## config.mk

```make
export PLATFORM = ihp-sg13g2
export DESIGN_NAME = mips_multicycle_core
export DESIGN_NICKNAME = d
export VERILOG_FILES = /design/src/rtl/mips_multicycle_core.sv
export SDC_FILE = /design/constraint.sdc
export NUM_CORES = 2
export LEC_CHECK = 0
export BUFFER_PORTS_ARGS = -buffer_cell sg13g2_buf_2
export CAP_MARGIN = 20
export CORE_MARGIN = 25
export CORE_UTILIZATION = 50
export DETAILED_ROUTE_END_ITERATION = 7
export PLACE_DENSITY_LB_ADDON = 0.25
export SYNTH_ARGS = -nofsm -noshare
export SYNTH_HDL_FRONTEND = slang
export SYNTH_SLANG_ARGS = --single-unit
```

## constraint.sdc

```tcl
create_clock -name clk -period 2.6 [get_ports clk]
set_clock_uncertainty 0.05 [all_clocks]
set_input_delay 0.13 -clock clk [delete_from_list [all_inputs] [get_ports clk]]
set_output_delay 0.13 -clock clk [all_outputs]
set_load 0.05 [all_outputs]
```

## src/rtl/mips_multicycle_core.sv

```systemverilog
// Multi-cycle MIPS-subset execution core: IDLE -> DECODE -> EXEC -> WB, one
// instruction per four cycles, with register file, ALU and branch/jump PC logic.
//
// state  | meaning
// IDLE   | waiting for instr_valid; instr_ready high
// DECODE | operand read from register file, immediates built
// EXEC   | ALU result, write target and next PC computed
// WB     | register write, pc/data_out/data_valid/illegal committed
module mips_multicycle_core #(
    parameter int               DATA_W   = 32,
    parameter int               NUM_REGS = 32,
    parameter int               PC_W     = 32,
    parameter logic [PC_W-1:0]  RESET_PC = '0
) (
    input  logic              clk,
    input  logic              rst,
    input  logic [31:0]       instr,
    input  logic              instr_valid,
    output logic              instr_ready,
    output logic [PC_W-1:0]   pc,
    output logic [DATA_W-1:0] data_out,
    output logic              data_valid,
    output logic              illegal,
    input  logic [4:0]        dbg_addr,
    output logic [DATA_W-1:0] dbg_data
);

    localparam int RIDX_W = $clog2(NUM_REGS);
    // Bits of pc+4 that a J keeps; empty when the PC is 28 bits or narrower.
    localparam logic [PC_W-1:0] J_HI_MASK = ~PC_W'(28'hFFF_FFFF);

    typedef enum logic [1:0] {S_IDLE, S_DECODE, S_EXEC, S_WB} state_t;

    state_t              state_q, state_d;
    logic [31:0]         ir_q, ir_d;
    logic [DATA_W-1:0]   a_q, a_d, b_q, b_d, sext_q, sext_d, zext_q, zext_d;
    logic [DATA_W-1:0]   res_q, res_d;
    logic                we_q, we_d, ill_q, ill_d;
    logic [RIDX_W-1:0]   widx_q, widx_d;
    logic [PC_W-1:0]     npc_q, npc_d, pc_q, pc_d;
    logic [DATA_W-1:0]   data_out_q, data_out_d;
    logic                data_valid_q, data_valid_d, illegal_q, illegal_d;
    logic [DATA_W-1:0]   regs_q [NUM_REGS];
    logic [DATA_W-1:0]   regs_d [NUM_REGS];

    logic [5:0]          opcode, funct;
    logic [15:0]         imm;
    logic [RIDX_W-1:0]   rs_idx, rt_idx, rd_idx;
    logic [PC_W-1:0]     pc_plus4, br_off, j_pc;

    assign opcode = ir_q[31:26];
    assign funct  = ir_q[5:0];
    assign imm    = ir_q[15:0];
    assign rs_idx = ir_q[21 +: RIDX_W];
    assign rt_idx = ir_q[16 +: RIDX_W];
    assign rd_idx = ir_q[11 +: RIDX_W];

    assign pc_plus4 = pc_q + PC_W'(4);
    assign br_off   = PC_W'($signed(imm)) << 2;
    assign j_pc     = (pc_plus4 & J_HI_MASK) | PC_W'({ir_q[25:0], 2'b00});

    // FSM next state, datapath staging and writeback commit.
    always_comb begin
        state_d      = state_q;
        ir_d         = ir_q;
        a_d          = a_q;
        b_d          = b_q;
        sext_d       = sext_q;
        zext_d       = zext_q;
        res_d        = res_q;
        we_d         = we_q;
        ill_d        = ill_q;
        widx_d       = widx_q;
        npc_d        = npc_q;
        pc_d         = pc_q;
        data_out_d   = data_out_q;
        data_valid_d = 1'b0;
        illegal_d    = 1'b0;
        regs_d       = regs_q;
        case (state_q)
            S_IDLE: begin
                if (instr_valid) begin
                    ir_d    = instr;
                    state_d = S_DECODE;
                end
            end
            S_DECODE: begin
                a_d     = regs_q[rs_idx];
                b_d     = regs_q[rt_idx];
                sext_d  = DATA_W'($signed(imm));
                zext_d  = DATA_W'(imm);
                state_d = S_EXEC;
            end
            S_EXEC: begin
                res_d   = '0;
                we_d    = 1'b0;
                ill_d   = 1'b0;
                widx_d  = rt_idx;
                npc_d   = pc_plus4;
                state_d = S_WB;
                case (opcode)
                    6'h00: begin
                        widx_d = rd_idx;
                        we_d   = 1'b1;
                        case (funct)
                            6'h20: res_d = a_q + b_q;
                            6'h22: res_d = a_q - b_q;
                            6'h24: res_d = a_q & b_q;
                            6'h25: res_d = a_q | b_q;
                            6'h2A: res_d = DATA_W'($signed(a_q) < $signed(b_q));
                            default: begin
                                we_d  = 1'b0;
                                ill_d = 1'b1;
                            end
                        endcase
                    end
                    6'h08: begin res_d = a_q + sext_q; we_d = 1'b1; end
                    6'h0D: begin res_d = a_q | zext_q; we_d = 1'b1; end
                    6'h0F: begin res_d = sext_q << 16; we_d = 1'b1; end
                    6'h04: begin
                        if (a_q == b_q) begin
                            res_d = DATA_W'(1);
                            npc_d = pc_plus4 + br_off;
                        end
                    end
                    6'h02: begin
                        npc_d = j_pc;
                        res_d = DATA_W'(j_pc);
                    end
                    default: ill_d = 1'b1;
                endcase
            end
            S_WB: begin
                if (we_q && widx_q != '0) regs_d[widx_q] = res_q;
                if (!ill_q) data_out_d = res_q;
                pc_d         = npc_q;
                data_valid_d = 1'b1;
                illegal_d    = ill_q;
                state_d      = S_IDLE;
            end
            default: state_d = S_IDLE;
        endcase
    end

    // State and datapath registers; reset aborts any in-flight instruction.
    always_ff @(posedge clk or negedge rst) begin
        if (!rst) begin
            state_q      <= S_IDLE;
            ir_q         <= '0;
            a_q          <= '0;
            b_q          <= '0;
            sext_q       <= '0;
            zext_q       <= '0;
            res_q        <= '0;
            we_q         <= 1'b0;
            ill_q        <= 1'b0;
            widx_q       <= '0;
            npc_q        <= RESET_PC;
            pc_q         <= RESET_PC;
            data_out_q   <= '0;
            data_valid_q <= 1'b0;
            illegal_q    <= 1'b0;
            for (int i = 0; i < NUM_REGS; i++) regs_q[i] <= '0;
        end else begin
            state_q      <= state_d;
            ir_q         <= ir_d;
            a_q          <= a_d;
            b_q          <= b_d;
            sext_q       <= sext_d;
            zext_q       <= zext_d;
            res_q        <= res_d;
            we_q         <= we_d;
            ill_q        <= ill_d;
            widx_q       <= widx_d;
            npc_q        <= npc_d;
            pc_q         <= pc_d;
            data_out_q   <= data_out_d;
            data_valid_q <= data_valid_d;
            illegal_q    <= illegal_d;
            regs_q       <= regs_d;
        end
    end

    assign instr_ready = (state_q == S_IDLE);
    assign pc          = pc_q;
    assign data_out    = data_out_q;
    assign data_valid  = data_valid_q;
    assign illegal     = illegal_q;
    assign dbg_data    = regs_q[dbg_addr[RIDX_W-1:0]];

endmodule

```

; After elaboration in Yosys (flattened, before gate mapping)
; Cells that the tools add are included.
[word_totals]
reg_bits = 1291
in_bits = 40
out_inout_bits = 99
elab_cells = 119
[op_classes]
addsub = 5
n_lt_le_gt_ge = 6
n_eq_ne = 15
n_mux = 26
n_bitwise = 9
n_reduce_logical = 11
[ops]
columns = op, count
row1 = 1024-bit bitwise mux, 1
row2 = 32-bit binary-select mux with 5-bit select, 3
row3 = 32-bit two-way mux, 8
row4 = 32-bit case mux with 6 select lines, 1
row5 = 32-bit demux with 5-bit select, 1
row6 = 32-bit case mux with 5 select lines, 1
row7 = 32-bit adder, 3
row8 = 32-bit case mux with 2 select lines, 1
row9 = 32-bit by 3-bit adder with 32-bit output (second input constant), 1
row10 = 32-bit AND, 1
row11 = 32-bit == test, 1
row12 = 32-bit less-than comparator, 1
row13 = 32-bit by 16-bit bitwise OR with 32-bit output, 1
row14 = 32-bit by 28-bit bitwise OR with 32-bit output, 1
row15 = 32-bit bitwise OR, 1
row16 = 32-bit subtractor, 1
row17 = 6-bit == test (second input constant), 5
row18 = 6-bit >= comparator (second input constant), 4
row19 = 5-bit inverter with 6-bit output, 4
row20 = 6-bit by 4-bit == test with 1-bit output (second input constant), 3
row21 = 5-bit OR reduction, 2
row22 = 2-bit case mux with 4 select lines, 1
row23 = 6-bit by 2-bit == test with 1-bit output (second input constant), 1
row24 = 6-bit by 3-bit == test with 1-bit output (second input constant), 1
row25 = other kinds (15), 24

; Logic depth before layout (Yosys ltp)
[logic_depth]
ltp_word = 6
ltp_mapped = 22
mapped_depth_nobuf = 13

; Worst setup path after synthesis
; No wires, ideal clock.
[synth_timing]
path_type = flip-flop to flip-flop
from = register pc_q[5], in the netlist pc[5]
to = register npc_q[31]
setup_ns = 0.122
arrival_time_ns = 2.602
required_ns = 2.428
slack_ns = -0.174
stages_incl_launch_ff = 20
path_buffers = 6
period_less_slack_ns = 2.774
cell_sequence = dfrbpq_1 -> buf_8 -> nand4_1 -> buf_4 -> nor4_2 -> and3_2 -> buf_8 -> nand3_1 -> buf_4 -> nor3_2 -> nor2b_2 -> buf_8 -> and3_2 -> buf_8 -> xor2_1 -> nand4_1 -> or3_1 -> mux2_1 -> xnor2_1 -> mux2_1
[synth_between]
elab_chain_len = 4
elab_cells_between_ends = 5
classes_between = 2 x add/sub / 2 x mux / 1 x bitwise
[synth_rtl]
columns = element, line_no
row1 = start: declaration, 40  ; logic [PC_W-1:0] npc_q, npc_d, pc_q, pc_d;
row2 = start signal: assignment, 176  ; pc_q <= pc_d;
row3 = 32-bit by 3-bit adder with 32-bit output *, 58  ; assign pc_plus4 = pc_q + PC_W'(4);
row4 = 32-bit adder, 123  ; npc_d = pc_plus4 + br_off;
row5 = 32-bit two-way mux, 121  ; if (a_q == b_q) begin
row6 = 32-bit case mux with 2 select lines *, 101  ; case (opcode)
row7 = end signal: assignment, 175  ; npc_q <= npc_d;
row8 = end: declaration, 40
; Mark *: on every way between the ends. The rest lies on a longest branch, timed or not.
; A chain may end at the register's enable or synchronous reset.

; Final worst setup path
[layout_timing]
from = register pc_q[5], in the netlist pc[5]
to = register npc_q[26]
; Same word-level chain as after synthesis.

==> results by group <==
Outcome
  – Status: finished with violations
  – Failing checks: max-fanout violations, negative setup slack

Clocking
  – CTS Sinks: 1243
  – # H-tree levels: 5
  – Total CTS buffers: 205
  – Root buf cell: buf_16
  – Clock latency on the worst-skew pair: 0.45 ns
  – CTS clk-pin slew, worst paths: 0.02 ns
  – CTS tree: done
  – Clock buffer depth: 4

Placement
  – Inst Count DP: 7355
  – GPL Wtd Cong: 0.533
  – Dpl hpwl: 306000 um
  – Pre-CTS WS: -0.0462 ns
  – PortBufs: 138

Yosys
  – Post-synth top area share: 40.4%
  – Post-Syn Nets: 7777
  – Synth Area per Inst: 19.5 um^2
  – Synth top area cells: dfrbpq_1 (40%), mux4_1 (21%), mux2_1 (13%)
  – YS warnings: 1
  – Mapped Cells: 7737
  – Count leader, synth: buf_1
  – Post-synth top area cell: dfrbpq_1
  – Area of the mapped netlist: 0.151 mm^2
  – Top post-synthesis cells by count: buf_1 (1846), dfrbpq_1 (1243), mux2_1 (1080)
  – Sequential element share of the synthesized area: 40.4%
  – Synthesized flop and latch total: 1243
  – Count of different cell masters after synthesis: 34
  – Primary FF master, synth: dfrbpq_1

Floorplan
  – FP Rows: 144
  – Starting Density: 50.5%
  – Die area: 0.359 mm^2
  – Core area: 0.298 mm^2
  – I/O pin count: 139
  – DIE HEIGHT: 599 um
  – Tap Cells: 0
  – Die Width: 599 um

Worst setup path
  – Most common cell type on the critical path: buf_2
  – Crit path depth: 18
  – Worst R2R Path Depth: 18
  – Crit end category: register
  – Setup slack, reg-to-reg: -0.09 ns
  – CP max stage delay: 0.25 ns
  – Crit Path Category: register to register
  – FF-to-FF End: npc_q[26]
  – Worst setup startpoint: pc[5]
  – Max stage delay cell, worst path: o21ai_1
  – WP data arrival: 2.96 ns
  – Critical path's top delay family: simple AND/OR/NAND/NOR gates
  – Cells along the critical path: nand4_1 -> buf_2 -> buf_8 -> nor4_2 -> buf_2 -> and2_1 -> nand2b_1 -> nand4_1 -> a221oi_1 -> buf_2 -> nor3_2 -> o21ai_1 -> buf_2 -> nand4_1 -> mux2_1 -> xor2_1 -> o21ai_1 -> mux2_1
  – Reg2reg start: pc[5]
  – CP max FO: 8
  – Critical path buffer and inverter count: 5
  – Worst setup path endpoint: npc_q[26]
  – Critical Path RT: 2.88 ns
  – Setup crit start kind: register

STA
  – Hold Worst Slack: 0.141 ns
  – Setup tns final: -0.278 ns
  – Setup violations, final: 6
  – Worst setup margin: -0.0859 ns
  – Max-fanout violation count: 1
  – Peak Freq: 0.372 GHz
  – Final worst path period share: 103%
  – Worst slew pin tran: 0.755 ns
  – Slew Limit Fails: 0
  – Max-slew headroom: 69.9%
  – RSZ-0062 raised after global routing: yes
  – Final worst path period need: 2.69 ns
  – Hold Vio Cnt, Final: 0

Finish
  – Final Non-Filler Cells: 7656
  – Fraction of layout cells with a size suffix above 1: 9.93%
  – Area of the multi-input gates: 0.0747 mm^2
  – Fin nets: 7692
  – FF/Latch Area: 0.0609 mm^2
  – Area Overhead vs Synth: 6.26%
  – # diodes: 0
  – Fin util: 53.6%
  – Layout filler cell count: 15200

Drt
  – DRC: 0
  – 1st-iter DRT viols: 5078
  – Total Wirelength: 398000 um
  – Antenna viol nets, final: 0
  – Pre-Repair DR Iteration Count: 7
  – Drt wl/cell: 52.0 um
  – DR vias/cell: 8.18
  – Vias: 62600

Run
  – Max-Cap Viols: 0

Pwr
  – PD cells: 555 mW/mm^2
  – Peak supply drop: 31.4 mV
  – P_leak: 9760 nW

GRT
  – Largest net degree at the start of global routing: 17
  – First-pass GRT wire length: 554000 um
  – Grt ovf: 0
  – Antenna violations before repair: 12
  – Number of global-route vias before repair: 61600
  – GRT Util Overall: 13.7%

Worst hold path
  – Hold Path Class: input pin to asynchronous set/reset pin
==> how the worst min path moves through the flow <==
| stage | start | cells past startpoint | end |
|---|---|---|---|
| 2_1_floorplan | rst | 0 | a_q[0] |
| 3_3_place_gp | npc_q[9] | 2 | pc[9] |
| 5_1_grt | rst | 2 | regs_q[113] |
| 3_5_place_dp | npc_q[15] | 2 | pc[15] |
| 6_report | rst | 2 | regs_q[113] |
| 4_1_cts | rst | 2 | regs_q[113] |
==> placed cells by master (no fill, tap or decap), drive strengths merged <==
| cell type | count |
|---|---|
| xor2 | 56 |
| nand2 | 495 |
| dfrbpq | 1243 |
| inv | 185 |
| and4 | 8 |
| xnor2 | 98 |
| o21ai | 591 |
| nand3b | 8 |
| dlygate4sd3 | 33 |
| nor2b | 82 |
| and2 | 39 |
| nor4 | 30 |
| a22oi | 138 |
| a21oi | 256 |
| or3 | 4 |
| nand4 | 29 |
| mux4 | 825 |
| nand2b | 90 |
| mux2 | 1080 |
| or4 | 7 |
| a21o | 42 |
| nor3 | 79 |
| and3 | 20 |
| buf | 1800 |
| nor2 | 204 |
| a221oi | 108 |
| nand3 | 77 |
| or2 | 29 |
==> per-stage QoR <==
| stage | area [um^2] | power [mW] |
|---|---|---|
| floorplan | 151000 | 61.1 |
| global placement | 149000 | 69.6 |
| detailed placement | 149000 | 70.0 |
| CTS | 159000 | 87.8 |
| global route | 160000 | 91.5 |
| finish | 160000 | 88.7 |
==> report_power, final <==
group / switching [mW] / internal [mW]
logic: 16.7 / 18.1
clock network: 6.19 / 11.7
registers: 3.75 / 32.2
total: 26.7 / 62.1
==> cell type report <==
| type | count | share of cell area, % |
|---|---|---|
| Sequential cell | 1243 | 38.1 |
| Clock buffer | 210 | 5.94 |
| Multi-Input combinational cell | 4395 | 46.7 |
| Inverter | 184 | 0.626 |
| Timing Repair Buffer | 1623 | 8.69 |
| Clock inverter | 1 | 0.00454 |
==> timing repair <==
action | CTS | global route
pin swaps | 6 | 69
endpoints found under the setup margin | 11 | 46
resized for setup | 4 | 49
setup buffers | 10 | 49
hold buffers | 33 | 0
endpoints found under the hold margin | 33 | 0
==> kinds of logic (layout without fill, tap and decap cells) <==
| logic type | count (synthesis) | after routing | share of synthesized area, % |
|---|---|---|---|
| buffers and inverters | 2099 | 2018 | 10.1 |
| multiplexers | 1905 | 1905 | 33.9 |
| flip-flops | 1243 | 1243 | 40.4 |
| AND/OR/NAND/NOR | 1201 | 1201 | 6.63 |
| AO/OA/AOI/OAI | 1135 | 1135 | 7.49 |
| XOR/XNOR | 154 | 154 | 1.48 |
==> flip-flops by register name, indices dropped and copies added, names as in the netlist <==
signal,cells
state_q,2
data_out,32
res_q,32
npc_q,32
data_valid,1
regs_q,992
we_q,1
widx_q,5
b_q,32
illegal,1
ill_q,1
sext_q,16
a_q,32
ir_q,32
pc,32
==> per-layer routing <==
layer | share of wire (%) | wire (um) | GRT usage (%) | up-vias
Metal1 | - | - | - | 28700
Metal2 | 46 | 182000 | 30.9 | 31000
Metal3 | 47 | 188000 | 23.5 | 2857
Metal4 | 6.7 | 26900 | 1.17 | 90
Metal5 | 0.19 | 745 | 0.0233 | -
Note: power is estimated with default switching activity, not from simulation.
